### src/rtl/arp_rx_multi.sv
// ARP receiver on a GMII byte stream: preamble, Ethernet/802.1Q header, ARP body,
// target-IP lookup across IP_NUM local addresses, saturating malformed-frame counter.
// Ports:
//   clk, rst_n (async, active-low)
//   gmii_rx_dv, gmii_rxd[7:0] : receive stream
//   local_ip[32*IP_NUM-1:0]   : local IP table, entry i at [32*i+31:32*i]
//   arp_rx_done               : one-cycle pulse per accepted packet
//   arp_rx_type               : 0 request, 1 reply
//   src_mac, src_ip           : sender addresses of last accepted packet
//   ip_idx                    : lowest matching local_ip index
//   err_cnt                   : saturating malformed-frame count
module arp_rx_multi #(
   parameter logic [47:0] BOARD_MAC = 48'h00_11_22_33_44_55,
   parameter int          IP_NUM    = 4,
   parameter bit          VLAN_EN   = 1'b1,
   parameter int          IDX_W     = 3
) (
   input  logic                   clk,
   input  logic                   rst_n,
   input  logic                   gmii_rx_dv,
   input  logic [7:0]             gmii_rxd,
   input  logic [32*IP_NUM-1:0]   local_ip,
   output logic                   arp_rx_done,
   output logic                   arp_rx_type,
   output logic [47:0]            src_mac,
   output logic [31:0]            src_ip,
   output logic [IDX_W-1:0]       ip_idx,
   output logic [15:0]            err_cnt
);

   typedef enum logic [2:0] {
      S_IDLE, S_PRE, S_ETH, S_VLAN, S_ARP, S_WAIT
   } state_t;

   state_t           r_state;
   state_t           w_state_nx;
   logic [4:0]       r_cnt;
   logic             r_armed;
   logic             r_dst_bc;
   logic             r_dst_me;
   logic [7:0]       r_type_hi;
   logic             r_oper;
   logic [47:0]      r_smac;
   logic [31:0]      r_sip;
   logic [23:0]      r_tip;
   logic [15:0]      r_err_cnt;
   logic             w_err;
   logic             w_done;
   logic             w_fmt_bad;
   logic             w_bc_nx;
   logic             w_me_nx;
   logic [7:0]       w_mac_byte;
   logic [15:0]      w_type;
   logic [31:0]      w_tip;
   logic             w_hit;
   logic [IDX_W-1:0] w_hit_idx;

   assign err_cnt = r_err_cnt;
   assign w_type  = {r_type_hi, gmii_rxd};
   assign w_tip   = {r_tip, gmii_rxd};

   // BOARD_MAC byte expected at ETH byte r_cnt (MSB first)
   assign w_mac_byte = 8'(BOARD_MAC >> (6'd40 - {r_cnt[2:0], 3'b000}));

   // destination match flags including the byte on the bus
   assign w_bc_nx = ((r_cnt == 5'd0) | r_dst_bc) & (gmii_rxd == 8'hFF);
   assign w_me_nx = ((r_cnt == 5'd0) | r_dst_me) & (gmii_rxd == w_mac_byte);

   // descending scan so the lowest matching index is left standing
   always_comb begin
      w_hit     = 1'b0;
      w_hit_idx = '0;
      for (int i = IP_NUM - 1; i >= 0; i--) begin
         if (local_ip[32*i +: 32] == w_tip) begin
            w_hit     = 1'b1;
            w_hit_idx = IDX_W'(i);
         end
      end
   end

   always_comb begin
      w_fmt_bad = 1'b0;
      unique case (r_cnt)
         5'd0, 5'd3, 5'd6: w_fmt_bad = (gmii_rxd != 8'h00);
         5'd1:    w_fmt_bad = (gmii_rxd != 8'h01);
         5'd2:    w_fmt_bad = (gmii_rxd != 8'h08);
         5'd4:    w_fmt_bad = (gmii_rxd != 8'h06);
         5'd5:    w_fmt_bad = (gmii_rxd != 8'h04);
         5'd7:    w_fmt_bad = (gmii_rxd != 8'h01) && (gmii_rxd != 8'h02);
         default: w_fmt_bad = 1'b0;
      endcase
   end

   always_comb begin
      w_state_nx = r_state;
      w_err      = 1'b0;
      w_done     = 1'b0;
      unique case (r_state)
         S_IDLE: begin
            // r_armed keeps a mid-frame 0x55 after reset from starting a frame
            if (gmii_rx_dv && r_armed && gmii_rxd == 8'h55)
               w_state_nx = S_PRE;
         end
         S_PRE: begin
            if (!gmii_rx_dv) begin
               w_state_nx = S_IDLE;
               w_err      = 1'b1;
            end else if (r_cnt < 5'd6) begin
               if (gmii_rxd != 8'h55) begin
                  w_state_nx = S_WAIT;
                  w_err      = 1'b1;
               end
            end else if (gmii_rxd == 8'hD5) begin
               w_state_nx = S_ETH;
            end else begin
               w_state_nx = S_WAIT;
               w_err      = 1'b1;
            end
         end
         S_ETH: begin
            if (!gmii_rx_dv) begin
               w_state_nx = S_IDLE;
               w_err      = 1'b1;
            end else if (r_cnt == 5'd5 && !w_bc_nx && !w_me_nx) begin
               w_state_nx = S_WAIT;
            end else if (r_cnt == 5'd13) begin
               if (w_type == 16'h0806)
                  w_state_nx = S_ARP;
               else if (VLAN_EN && w_type == 16'h8100)
                  w_state_nx = S_VLAN;
               else
                  w_state_nx = S_WAIT;
            end
         end
         S_VLAN: begin
            if (!gmii_rx_dv) begin
               w_state_nx = S_IDLE;
               w_err      = 1'b1;
            end else if (r_cnt == 5'd3) begin
               w_state_nx = (w_type == 16'h0806) ? S_ARP : S_WAIT;
            end
         end
         S_ARP: begin
            if (!gmii_rx_dv) begin
               w_state_nx = S_IDLE;
               w_err      = 1'b1;
            end else if (w_fmt_bad) begin
               w_state_nx = S_WAIT;
               w_err      = 1'b1;
            end else if (r_cnt == 5'd27) begin
               w_state_nx = S_WAIT;
               w_done     = w_hit;
            end
         end
         S_WAIT: begin
            if (!gmii_rx_dv)
               w_state_nx = S_IDLE;
         end
         default: w_state_nx = S_IDLE;
      endcase
   end

   always_ff @(posedge clk or negedge rst_n) begin
      if (!rst_n) begin
         r_state <= S_IDLE;
         r_cnt   <= '0;
         r_armed <= 1'b0;
      end else begin
         r_state <= w_state_nx;
         r_armed <= r_armed | ~gmii_rx_dv;
         if (w_state_nx != r_state)
            r_cnt <= '0;
         else if (gmii_rx_dv && r_cnt != 5'd31)
            r_cnt <= r_cnt + 5'd1;
      end
   end

   always_ff @(posedge clk or negedge rst_n) begin
      if (!rst_n) begin
         r_dst_bc  <= 1'b0;
         r_dst_me  <= 1'b0;
         r_type_hi <= '0;
         r_oper    <= 1'b0;
         r_smac    <= '0;
         r_sip     <= '0;
         r_tip     <= '0;
      end else if (gmii_rx_dv) begin
         r_type_hi <= gmii_rxd;
         if (r_state == S_ETH) begin
            r_dst_bc <= w_bc_nx;
            r_dst_me <= w_me_nx;
         end
         if (r_state == S_ARP) begin
            if (r_cnt == 5'd7)
               r_oper <= (gmii_rxd == 8'h02);
            if (r_cnt >= 5'd8 && r_cnt <= 5'd13)
               r_smac <= {r_smac[39:0], gmii_rxd};
            if (r_cnt >= 5'd14 && r_cnt <= 5'd17)
               r_sip <= {r_sip[23:0], gmii_rxd};
            if (r_cnt >= 5'd24 && r_cnt <= 5'd26)
               r_tip <= {r_tip[15:0], gmii_rxd};
         end
      end
   end

   always_ff @(posedge clk or negedge rst_n) begin
      if (!rst_n) begin
         arp_rx_done <= 1'b0;
         arp_rx_type <= 1'b0;
         src_mac     <= '0;
         src_ip      <= '0;
         ip_idx      <= '0;
         r_err_cnt   <= '0;
      end else begin
         arp_rx_done <= w_done;
         if (w_done) begin
            arp_rx_type <= r_oper;
            src_mac     <= r_smac;
            src_ip      <= r_sip;
            ip_idx      <= w_hit_idx;
         end
         if (w_err && r_err_cnt != 16'hFFFF)
            r_err_cnt <= r_err_cnt + 16'd1;
      end
   end

endmodule

### config.mk
export PLATFORM = ihp-sg13g2
export DESIGN_NAME = arp_rx_multi
export DESIGN_NICKNAME = d
export VERILOG_FILES = /design/src/rtl/arp_rx_multi.sv
export SDC_FILE = /design/constraint.sdc
export NUM_CORES = 1
export LEC_CHECK = 0
export ABC_CLOCK_PERIOD_IN_PS = 2470
export BUFFER_PORTS_ARGS = -buffer_cell sg13g2_buf_1
export CAP_MARGIN = 20
export CORE_AREA = 18 18 203 206
export DETAILED_ROUTE_END_ITERATION = 8
export DIE_AREA = 0 0 221 224
export PLACE_DENSITY = 0.87
export SLEW_MARGIN = 20
export SYNTH_ARGS = -nofsm -noshare
export SYNTH_HDL_FRONTEND = slang
export SYNTH_SLANG_ARGS = --single-unit
### constraint.sdc
create_clock -name clk -period 2.47 [get_ports clk]
set_input_delay 0.6175 -clock clk [delete_from_list [all_inputs] [get_ports clk]]
set_output_delay 0.6175 -clock clk [all_outputs]
set_load 0.02 [all_outputs]
==> Word-level counts from Yosys, hierarchy flattened <==
Cells that the tools add are included.
W data, S select, Z words.
{ "word_totals": {"elab_cells": 131, "output_inout_bits": 101, "regBits": 225, "in_bits": 139} }
{ "classes": {"shift": 1, "add_sub_neg": 3, "muxes": 41, "magnitude_cmp": 7, "bitwise": 6, "reduce_logical": 23, "eq_ne": 34} }
{ "op_table": {"columns": ["operator", "n"], "rows": [
  ["$eq A32 B32 Y1", 4],
  ["$mux W3", 17],
  ["$shr A37 B6 Y8 const A", 1],
  ["$eq A5 B3 Y1 const B", 4],
  ["$pmux W3 S6", 1],
  ["$add A16 B1 Y16 const B", 1],
  ["$eq A16 B12 Y1 const B", 1],
  ["$eq A16 B16 Y1 const B", 1],
  ["$eq A8 B8 Y1 const B", 2],
  ["$mux W1", 16],
  ["$ne A16 B16 Y1 const B", 1],
  ["$ne A8 B3 Y1 const B", 2],
  ["$reduce_and A3 Y1", 4],
  ["$eq A5 B2 Y1 const B", 2],
  ["$ge A5 B4 Y1 const B", 2],
  ["$le A5 B5 Y1 const B", 2],
  ["$logic_and A1 B1 Y1", 10],
  ["$mux W5", 2],
  ["$eq A8 B2 Y1 const B", 1],
  ["$eq A8 B7 Y1 const B", 1],
  ["$eq A8 B8 Y1", 1],
  ["$ne A8 B1 Y1 const B", 1],
  ["$ne A8 B2 Y1 const B", 1],
  ["$ne A8 B4 Y1 const B", 1],
  ["other kinds (28)", 36]
]} }

==> Longest topological paths before layout <==
Gate-level depths: netlist of the first run.
{ "logic_depth": {"word_depth": 11, "mapped_depth": 12, "depth_no_buf": 8} }

==> Least setup slack after synthesis of the first run <==
Ideal clock, no wire load.
{ "synth_path": {"path_kind": "input-to-reg", "startpoint": "input gmii_rxd[3]", "endpoint": "register arp_rx_type", "path_buffers": 4, "arrival_time_ns": 1.724, "stages": 11, "slack_ns": 0.624, "setup_time_ns": 0.122, "required_time_ns": 2.348, "cell_sequence": "buf_8 -> buf_4 -> xnor2_1 -> nand4_1 -> nor4_1 -> nand2_1 -> a21oi_1 -> nand2b_1 -> buf_8 -> buf_8 -> mux2_1"} }
{ "synth_between": {"elab_chain_len": 9, "word_cells_on_any_way": 20, "cone_classes": "9 x eq/ne; 9 x mux; 2 x reduce/logical"} }
{ "synth_rtl": {"columns": ["element", "line", "source"], "rows": [
  ["start: declaration", "21", "input logic [7:0] gmii_rxd,"],
  ["$eq A32 B32 Y1", "74", "if (local_ip[32*i +: 32] == w_tip) begin"],
  ["$mux W1 (4 in a row)", "74", null],
  ["$mux W1", "150", "end else if (r_cnt == 5'd27) begin"],
  ["$mux W1 (*)", "147", "end else if (w_fmt_bad) begin"],
  ["$mux W1 (*)", "144", "if (!gmii_rx_dv) begin"],
  ["$mux W1 (*)", "98", "unique case (r_state)"],
  ["end signal: assignment", "217", "arp_rx_type <= r_oper;"],
  ["end: declaration", "24", "output logic arp_rx_type,"]
]} }
Mark *: on every way between the ends. The rest lies on a longest branch, timed or not.
A chain may end at the register's enable or synchronous reset.

==> Final worst setup path of the first run <==
{ "layout_path": {"startpoint": "input gmii_rxd[6]", "endpoint": "register r_cnt[4]"} }
{ "layout_between": {"elab_chain_len": 10, "word_cells_on_any_way": 41, "cone_classes": "13 x eq/ne; 18 x mux; 2 x bitwise; 8 x reduce/logical"} }
{ "layout_rtl": {"columns": ["element", "line", "source"], "rows": [
  ["branches (longest 7 deep; another with $eq A16 B16 Y1)", null, null],
  ["$pmux W3 S6 (*)", "98", null],
  ["$ne A3 B3 Y1 (*)", "171", "if (w_state_nx != r_state)"],
  ["$mux W5 or $reduce_bool A2 Y1 (tied branches)", null, null],
  ["end signal: assignment", "174", "r_cnt <= r_cnt + 5'd1;"],
  ["end: declaration", "37", "logic [4:0] r_cnt;"]
]} }
Mark *: on every way between the ends.

==> results.py, run 1 <==
metrics = {
    "die": {
        "die_y_microns": 224,
        "core-area_sq_um": 34100,
        "tap_cells": 0,
        "die_area_sq_um": 49500,
        "die-width_microns": 221,
        "rows": 49,
        "initial_core_util_pct": 58.9,
        "io_pins": 240,
    },
    "sta": {
        "drv_fanout": 0,
        "rsz0062_at_grt": "false",
        "setup_viol": 0,
        "max_freq_mhz": 442,
        "setup-tns-final_ns": 0,
        "final.period_utilization_pct": 91.6,
        "layout_min_cycle_time_ns": 2.26,
        "tightest_slew_ns": 0.568,
        "drv_slew": 0,
        "fin_worst_skew_ns": 0.00443,
        "hold_viol_final": 0,
        "slew_headroom_pct": 77.4,
    },
    "grt": {
        "grt_usage_pct": 10.5,
        "grt_first_pass_wirelength_microns": 60600,
        "grt.overflow.total": 0,
        "grt_pass1_vias": 8145,
        "use_metal3_pct": 16.2,
        "grt_util_metal2_pct": 26.4,
        "metal4_usage_pct": 0.244,
        "grt_max_degree": 9,
        "grt_busiest_layer": "Metal2",
        "grt_antenna_before_repair": 0,
    },
    "synthesis": {
        "yosys-top-cells-area": "dfrbpq_1, mux2_1, xnor2_1, buf_8, nand4_1",
        "ys_top_cells_by_count": "dfrbpq_1, mux2_1, xnor2_1",
        "synth_nets": 1035,
        "synthMostInstantiatedCell": "dfrbpq_1",
        "yosys.area.top_type": "dfrbpq_1",
        "syn_inst": 896,
        "synth-seq-area-share_pct": 54.6,
        "yosysTopAreaCellShare_pct": 54.6,
        "syn_avg_cell_area_sq_um": 22.4,
        "synth_warnings": 1,
        "syn_area_sq_um": 20100,
        "ys_types": 35,
        "ys_ff_latch": 224,
        "ys.flop_type": "dfrbpq_1",
    },
    "placed_design": {
        "hpwlAfterDp_microns": 31000,
        "numPortBuffers": 238,
        "dp_cells": 1159,
        "gp_congestion": 0.592,
    },
    "routing": {
        "num_vias": 7591,
        "vias_per_cell": 6.37,
        "drt-total-wl_microns": 39700,
        "wire_per_inst_microns": 33.3,
        "remaining_drc_errors": 0,
        "drt_first_pass_iters": 5,
        "postRouteAntennaNets": 0,
        "first_iter_violations": 424,
    },
    "cts": {
        "h-tree-depth": 2,
        "path_clk_slew_ns": 0.03,
        "clock-root-buffer": "buf_8",
        "cts_tree": "done",
        "postCtsResizedCells": 0,
        "cts_sinks": 224,
        "clock_latency_ns": 0.29,
        "numCtsBuffers": 33,
        "clk_path_buf_depth": 3,
        "postCtsSetupBuffers": 0,
        "cts_hold_buf": 0,
    },
    "worst_hold_path": {
        "hold-path-endpoint": "r_armed$_DFF_PN0_",
        "min_path_type": "reg2reg",
        "holdPathStages": 1,
        "holdCritStartpoint": "r_armed$_DFF_PN0_",
    },
    "setup_path": {
        "arrival_ns": 2.41,
        "cp_max_fo": 7,
        "criticalPathCategory": "in2reg",
        "end_kind": "register",
        "timing.rr.start": "r_tip[6]$_DFFE_PN0P_",
        "required_ns": 2.62,
        "r2r-end": "src_mac[38]$_DFFE_PN0P_",
        "start_kind": "input port",
        "ff2ff_path_depth": 9,
        "rrSetupSlack_ns": 0.55,
    },
    "final_layout": {
        "nNetsFinal": 1333,
        "n_antenna_cell": 0,
        "utilization_pct": 67.5,
        "drive_gt1_share_pct": 5.54,
        "area_delta_synth_final_pct": 14.7,
        "seq_area_sq_um": 11000,
        "multi_input_area_sq_um": 7920,
        "nFillCells": 1481,
        "instances_no_fill": 1192,
    },
    "run": {
        "cap_violations": 0,
    },
    "run_status": {
        "outcome": "complete, no violations",
    },
    "pwr": {
        "p_per_area_nw_per_um2": 389,
        "max-vdd-ir-drop_v": 0.0149,
        "power.leakage_nw": 859,
    },
}
power by group:
group	switching (mW)	internal (mW)
Sequential	0.134	5.17
Combinational	0.517	0.390
Clock	0.973	1.79
Total	1.62	7.35
flip-flops by register name, summed over array words and instances (netlist names), 2 cells and up:
register   count
r_smac        48
src_mac       48
r_sip         32
src_ip        32
r_tip         24
err_cnt       16
r_type_hi      8
r_cnt          5
r_state        3
ip_idx         2
worst max path at each step:
stage	start	endpoint	slack [ns]	cells past startpoint
global placement	gmii_rxd[6]	r_cnt[3]$_DFFE_PN0P_	-0.009	11
finish	gmii_rxd[6]	r_cnt[4]$_DFFE_PN0P_	0.21	11
global route	gmii_rxd[6]	r_cnt[4]$_DFFE_PN0P_	0.10	11
detailed placement	gmii_rxd[6]	r_cnt[4]$_DFFE_PN0P_	-0.04	11
CTS	gmii_rxd[6]	r_cnt[4]$_DFFE_PN0P_	0.27	11
floorplan	gmii_rxd[3]	arp_rx_type$_DFFE_PN0P_	0.62	11
routing by layer:
metal,vias up,wire length [microns]
Metal1,3895,-
Metal2,3494,21100
Metal3,202,17200
Metal4,0,1380
Metal5,-,0
through the flow:
step	hold WS (ns)	power [mW]	setup slack [ns]	instance area, sq um
after global placement	0.278	6.20	-0.00856	21700
after CTS	0.292	8.99	0.268	23100
after floorplan	0.263	6.02	0.624	20100
final	0.292	8.97	0.208	23100
after global routing	0.304	9.23	0.100	23100
after detailed placement	0.284	6.24	-0.0353	21700
cell families (layout without fill, tap and decap cells):
group / after synthesis / after routing / synth area share (%)
mux: 194 / 194 / 17.5
other cells: 1 / 1 / 0.0361
buf+inv: 102 / 398 / 6.02
simple gates: 176 / 176 / 8.66
compound gates: 57 / 57 / 2.97
flops: 224 / 224 / 54.6
xor+xnor: 142 / 142 / 10.2
cell usage in the layout (no fill, tap or decap):
master    count
inv_1        19
nor2_1       11
a22oi_1       2
nand2_2       1
mux2_1      194
or4_1         2
and3_1        2
tielo         1
nor4_2        2
buf_4         2
buf_16       28
dfrbpq_1    224
nand3_1      14
nand3b_1      6
a21o_1        9
buf_1       322
a21oi_1      18
o21ai_1      20
nor3_2        1
nor2b_1      10
nand2_1      20
a221oi_1      6
nor4_1       16
and4_1        1
or2_1         6
nand2b_1     12
nor2_2        2
a21oi_2       2
nor2b_2       1
xor2_1        2
nand4_1      47
buf_8        12
nor3_1       11
buf_2        15
xnor2_1     140
and2_1       11
cell type report:
type	count	area share, %
multi-input cells	569	34.3
repair buffers	346	11.6
flip-flops and latches	224	47.6
clock buffers	33	6.02
inverters	19	0.449
tie cells	1	0.0315
critical path, cell delays in order:
cell,delay [ns]
buf_1,0.17
buf_1,0.16
buf_1,0.21
nand4_1,0.22
nor3_2,0.20
a21oi_2,0.11
a221oi_1,0.23
o21ai_1,0.11
a221oi_1,0.16
a21oi_2,0.14
a221oi_1,0.10
(Power assumes the default switching activity.)
==> run 2: changes to the inputs <==
BUFFER_PORTS_ARGS = -buffer_cell sg13g2_buf_2   (was -buffer_cell sg13g2_buf_1)
SKIP_LAST_GASP = 1   (was unset)
==> results.py, run 2 (synthesis gave the netlist of run 1 again) <==
metrics = {
    "worst_hold_path": {
        "holdPathStages": 1,
        "holdCritStartpoint": "r_armed$_DFF_PN0_",
        "min_path_type": "reg2reg",
        "hold-path-endpoint": "r_armed$_DFF_PN0_",
    },
    "die": {
        "core-area_sq_um": 34100,
        "initial_core_util_pct": 58.9,
        "io_pins": 240,
        "die_area_sq_um": 49500,
        "rows": 49,
        "die_y_microns": 224,
        "die-width_microns": 221,
        "tap_cells": 0,
    },
    "final_layout": {
        "nNetsFinal": 1326,
        "reg.largest.list": "r_smac: 48 flops, src_mac: 48 flops",
        "area_delta_synth_final_pct": 16.4,
        "final_cell_mix": "buf_2, dfrbpq_1, mux2_1, xnor2_1, buf_1",
        "post-route-cell-area_sq_um": 23400,
        "layout_commonest_cell": "buf_2",
        "utilization_pct": 68.6,
        "drive_gt1_share_pct": 25.6,
        "n_antenna_cell": 0,
    },
    "routing": {
        "num_vias": 7475,
        "remaining_drc_errors": 0,
        "first_iter_violations": 365,
        "drt_first_pass_iters": 5,
        "postRouteAntennaNets": 0,
        "wire_per_inst_microns": 33.5,
        "vias_per_cell": 6.31,
        "drt-total-wl_microns": 39600,
    },
    "sta": {
        "drv_fanout": 0,
        "drv_slew": 0,
        "fin_worst_skew_ns": 0.0123,
        "hold_viol_final": 0,
        "tightest_slew_ns": 0.511,
        "max_freq_mhz": 443,
        "layout_min_cycle_time_ns": 2.26,
        "rsz0062_at_grt": "false",
        "final.period_utilization_pct": 91.4,
        "setup_viol": 0,
        "slew_headroom_pct": 79.6,
    },
    "placed_design": {
        "hpwlAfterDp_microns": 31500,
        "dpl-instance-area_sq_um": 22000,
        "numPortBuffers": 238,
        "gp_congestion": 0.593,
    },
    "run": {
        "cap_violations": 0,
    },
    "setup_path": {
        "cp_max_fo": 8,
        "arrival_ns": 2.42,
        "end_kind": "register",
        "ff2ff_path_depth": 10,
        "critPathMostFrequentCell": "buf_1",
        "r2r-end": "src_mac[32]$_DFFE_PN0P_",
        "cpPeakStageDelay_ns": 0.22,
        "worstPathCellList": "buf_2 > buf_1 > xnor2_1 > nand4_1 > nor4_1 > nand2_1 > a21oi_1 > nand2b_1 > buf_8 > buf_4 > buf_1 > mux2_1",
        "required_ns": 2.63,
        "timing.rr.start": "r_tip[11]$_DFFE_PN0P_",
        "crit_slowest_cell": "buf_1",
        "criticalPathCategory": "in2reg",
        "rrSetupSlack_ns": 0.49,
        "start_kind": "input port",
    },
    "pwr": {
        "p_per_area_nw_per_um2": 383,
        "p_comb_share_pct": 10.4,
        "max-vdd-ir-drop_v": 0.0230,
        "swShare_pct": 17.8,
        "clock_power_share_pct": 30.5,
        "power.leakage_nw": 855,
        "power_switching_mw": 1.59,
        "seq_power_share_pct": 59.2,
        "p_int_mw": 7.38,
    },
    "cts": {
        "cts_sinks": 224,
        "cts_hold_buf": 0,
        "numCtsBuffers": 33,
        "postCtsSetupBuffers": 0,
        "postCtsResizedCells": 0,
        "path_clk_slew_ns": 0.03,
        "h-tree-depth": 2,
        "cts_tree": "done",
        "clk_path_buf_depth": 3,
        "clock_latency_ns": 0.30,
        "clock-root-buffer": "buf_8",
    },
    "grt": {
        "grt_first_pass_wirelength_microns": 60100,
        "grt_antenna_before_repair": 0,
        "grt_usage_pct": 10.4,
        "grt.overflow.total": 0,
        "grt_pass1_vias": 7897,
        "grt_max_degree": 9,
    },
    "run_status": {
        "outcome": "complete, no violations",
    },
}
[run 2: cell type report]
type | instances | area [sq um]
inverters | 19 | 103
tie cells | 1 | 7.26
repair buffers | 339 | 3020
clock buffers | 33 | 1390
fillers | 1442 | 10700
flip-flops and latches | 224 | 11000
multi-input cells | 569 | 7920
[run 2: power groups by stage]
stage | sequential (mW) | combinational (mW) | clock, mW
floorplan | 5.30 | 0.714 | 0
global placement | 5.35 | 0.884 | 0
detailed placement | 5.35 | 0.918 | 0
CTS | 5.31 | 0.923 | 2.75
global route | 5.33 | 1.01 | 2.87
finish | 5.31 | 0.931 | 2.73
[run 2: stage by stage]
| step | TNS (ns) | instances | setup WS (ns) | hold slack, ns | total power [mW] |
|---|---|---|---|---|---|
| after floorplan | 0 | 896 | 0.624 | 0.263 | 6.02 |
| after CTS | 0 | 1185 | 0.230 | 0.287 | 8.98 |
| after global routing | 0 | 1185 | 0.120 | 0.309 | 9.21 |
| after detailed placement | -1.19 | 1152 | -0.0636 | 0.278 | 6.27 |
| after global placement | -0.474 | 1152 | -0.0300 | 0.277 | 6.23 |
| final | 0 | 1185 | 0.212 | 0.288 | 8.97 |
[run 2: worst max-delay path: cells and delay by family]
family                 cells  cell delay (ns)
XOR/XNOR                   1             0.14
AO/OA/AOI/OAI              1             0.13
buffers and inverters      5             0.72
multiplexers               1             0.20
AND/OR/NAND/NOR            4             0.64
[run 2: worst max path at each step]
stage	startpoint	end	slack, ns	cells past startpoint
floorplan	gmii_rxd[3]	arp_rx_type$_DFFE_PN0P_	0.62	11
global placement	gmii_rxd[6]	src_ip[26]$_DFFE_PN0P_	-0.03	12
detailed placement	gmii_rxd[6]	src_ip[31]$_DFFE_PN0P_	-0.06	12
CTS	gmii_rxd[6]	src_mac[32]$_DFFE_PN0P_	0.23	12
global route	gmii_rxd[6]	src_mac[32]$_DFFE_PN0P_	0.12	12
finish	gmii_rxd[6]	src_mac[32]$_DFFE_PN0P_	0.21	12
[run 2: metal layers]
metal	share of wire (%)	GRT usage, %	up-vias	wire length [microns]
Metal5	0.040	0	-	16
Metal4	2.4	0.0957	3	939
Metal3	43	16.2	167	17000
Metal2	55	26.3	3435	21700
Metal1	-	-	3870	-
==> run 3: changes to the inputs <==
BUFFER_PORTS_ARGS = -buffer_cell sg13g2_buf_4   (was -buffer_cell sg13g2_buf_2)
==> results.py, run 3 (synthesis gave the netlist of run 1 again) <==
metrics = {
    "placed_design": {
        "gp_congestion": 0.592,
        "numPortBuffers": 238,
        "pre_cts_slack_ns": 0.0616,
        "hpwlAfterDp_microns": 31700,
        "dp_cells": 1145,
    },
    "sta": {
        "layout_min_cycle_time_ns": 2.10,
        "setup-tns-final_ns": 0,
        "setup_viol": 0,
        "hold_viol_final": 0,
        "fin_worst_skew_ns": 0.0102,
        "setup_ws_ns": 0.368,
        "final.period_utilization_pct": 85.1,
        "rsz0062_at_grt": "false",
        "drv_fanout": 0,
        "max_freq_mhz": 476,
        "tightest_slew_ns": 0.431,
        "slew_headroom_pct": 82.8,
        "drv_slew": 0,
    },
    "final_layout": {
        "instances_no_fill": 1178,
        "drive_gt1_share_pct": 25.4,
        "nFillCells": 1364,
        "utilization_pct": 72.5,
        "final_cell_mix": "buf_4, dfrbpq_1, mux2_1, xnor2_1, buf_1",
        "layout_commonest_cell": "buf_4",
        "multi_input_area_sq_um": 7920,
        "nNetsFinal": 1319,
        "reg.largest.list": "r_smac: 48 flops, src_mac: 48 flops",
        "seq_area_sq_um": 11000,
        "n_antenna_cell": 0,
        "area_delta_synth_final_pct": 23.0,
    },
    "cts": {
        "path_clk_slew_ns": 0.03,
        "postCtsResizedCells": 0,
        "h-tree-depth": 2,
        "cts_tree": "done",
        "cts_sinks": 224,
        "numCtsBuffers": 33,
        "clk_path_buf_depth": 3,
        "cts_hold_buf": 0,
        "postCtsSetupBuffers": 0,
        "clock_latency_ns": 0.30,
        "clock-root-buffer": "buf_8",
    },
    "routing": {
        "drt-total-wl_microns": 40000,
        "drt-metal2-wl_microns": 21300,
        "wire_per_inst_microns": 34.0,
        "remaining_drc_errors": 0,
        "first_iter_violations": 324,
        "wl_metal3_microns": 17600,
        "vias_per_cell": 6.30,
        "wl_metal4_microns": 1110,
        "num_vias": 7420,
        "drt_first_pass_iters": 5,
        "postRouteAntennaNets": 0,
    },
    "setup_path": {
        "end_kind": "register",
        "start_kind": "input port",
        "crit_slowest_cell": "nand4_1",
        "required_ns": 2.62,
        "cp_max_fo": 8,
        "rrSetupSlack_ns": 0.47,
        "worstPathCellList": "buf_4 > buf_1 > nand4_1 > nor3_2 > a21oi_2 > a221oi_1 > o21ai_1 > a221oi_1 > a21oi_2 > a221oi_1",
        "r2r-end": "src_mac[7]$_DFFE_PN0P_",
        "timing.rr.start": "r_tip[9]$_DFFE_PN0P_",
        "worstPathBufferInverterCount": 2,
        "arrival_ns": 2.26,
        "criticalPathCategory": "in2reg",
        "cpLargestDelayFamily": "compound AO/OA/AOI/OAI gates",
        "ff2ff_path_depth": 8,
        "critPathMostFrequentCell": "a221oi_1",
        "cpPeakStageDelay_ns": 0.25,
    },
    "die": {
        "initial_core_util_pct": 58.9,
        "core-area_sq_um": 34100,
        "io_pins": 240,
        "die_y_microns": 224,
        "die-width_microns": 221,
        "die_area_sq_um": 49500,
        "tap_cells": 0,
        "rows": 49,
    },
    "worst_hold_path": {
        "min_path_type": "reg2reg",
        "hold-path-endpoint": "r_dst_bc$_DFFE_PN0P_",
        "holdCritStartpoint": "r_dst_bc$_DFFE_PN0P_",
        "holdPathStages": 2,
    },
    "grt": {
        "grt_antenna_before_repair": 0,
        "grt.overflow.total": 0,
        "grt_max_degree": 9,
        "grt_usage_pct": 10.6,
        "grt_pass1_vias": 8033,
        "grt_first_pass_wirelength_microns": 60900,
    },
    "pwr": {
        "max-vdd-ir-drop_v": 0.00578,
        "p_per_area_nw_per_um2": 366,
        "power.leakage_nw": 815,
    },
    "run_status": {
        "outcome": "complete, no violations",
    },
    "run": {
        "cap_violations": 0,
    },
}
==> run 3: worst max path at each step <==
stage | start | end | cells after the start
after floorplan | gmii_rxd[3] | arp_rx_type$_DFFE_PN0P_ | 11
after global routing | gmii_rxd[4] | src_mac[7]$_DFFE_PN0P_ | 9
after global placement | gmii_rxd[4] | src_mac[47]$_DFFE_PN0P_ | 10
after CTS | gmii_rxd[1] | err_cnt[9]$_DFFE_PN0P_ | 12
final | gmii_rxd[2] | r_cnt[4]$_DFFE_PN0P_ | 10
after detailed placement | gmii_rxd[1] | err_cnt[9]$_DFFE_PN0P_ | 12
==> run 3: metrics by stage <==
| step | power [mW] | hold slack (ns) | cell area [sq um] |
|---|---|---|---|
| global placement | 6.30 | 0.278 | 23300 |
| floorplan | 6.02 | 0.263 | 20100 |
| CTS | 9.06 | 0.295 | 24700 |
| finish | 9.04 | 0.292 | 24700 |
| global route | 9.30 | 0.310 | 24700 |
| detailed placement | 6.33 | 0.291 | 23300 |
==> run 3: area by class of cell <==
type	count	area share (%)
tie cells	1	0.0293
inverters	19	0.418
multi-input cells	569	32.0
flip-flops and latches	224	44.4
clock buffers	33	5.61
repair buffers	332	17.6
==> run 3: report_power, final <==
part	switching (mW)	internal [mW]	total [mW]
Sequential	0.138	5.17	5.31
Clock	0.960	1.79	2.75
Combinational	0.504	0.479	0.984
==> run 3: layer usage <==
metal   GRT usage [%]  up-vias  share of wire, %
Metal1              -     3854                 -
Metal2           26.5     3399                53
Metal3           16.8      167                44
Metal4          0.209        0               2.8
Metal5              0        -                 0
==> run 3: tightest hold or removal path, delay by kind of cell (launching register included) <==
kind            cells  cell delay, ns
flops               1            0.18
buf+inv             1            0.04
compound gates      1            0.04
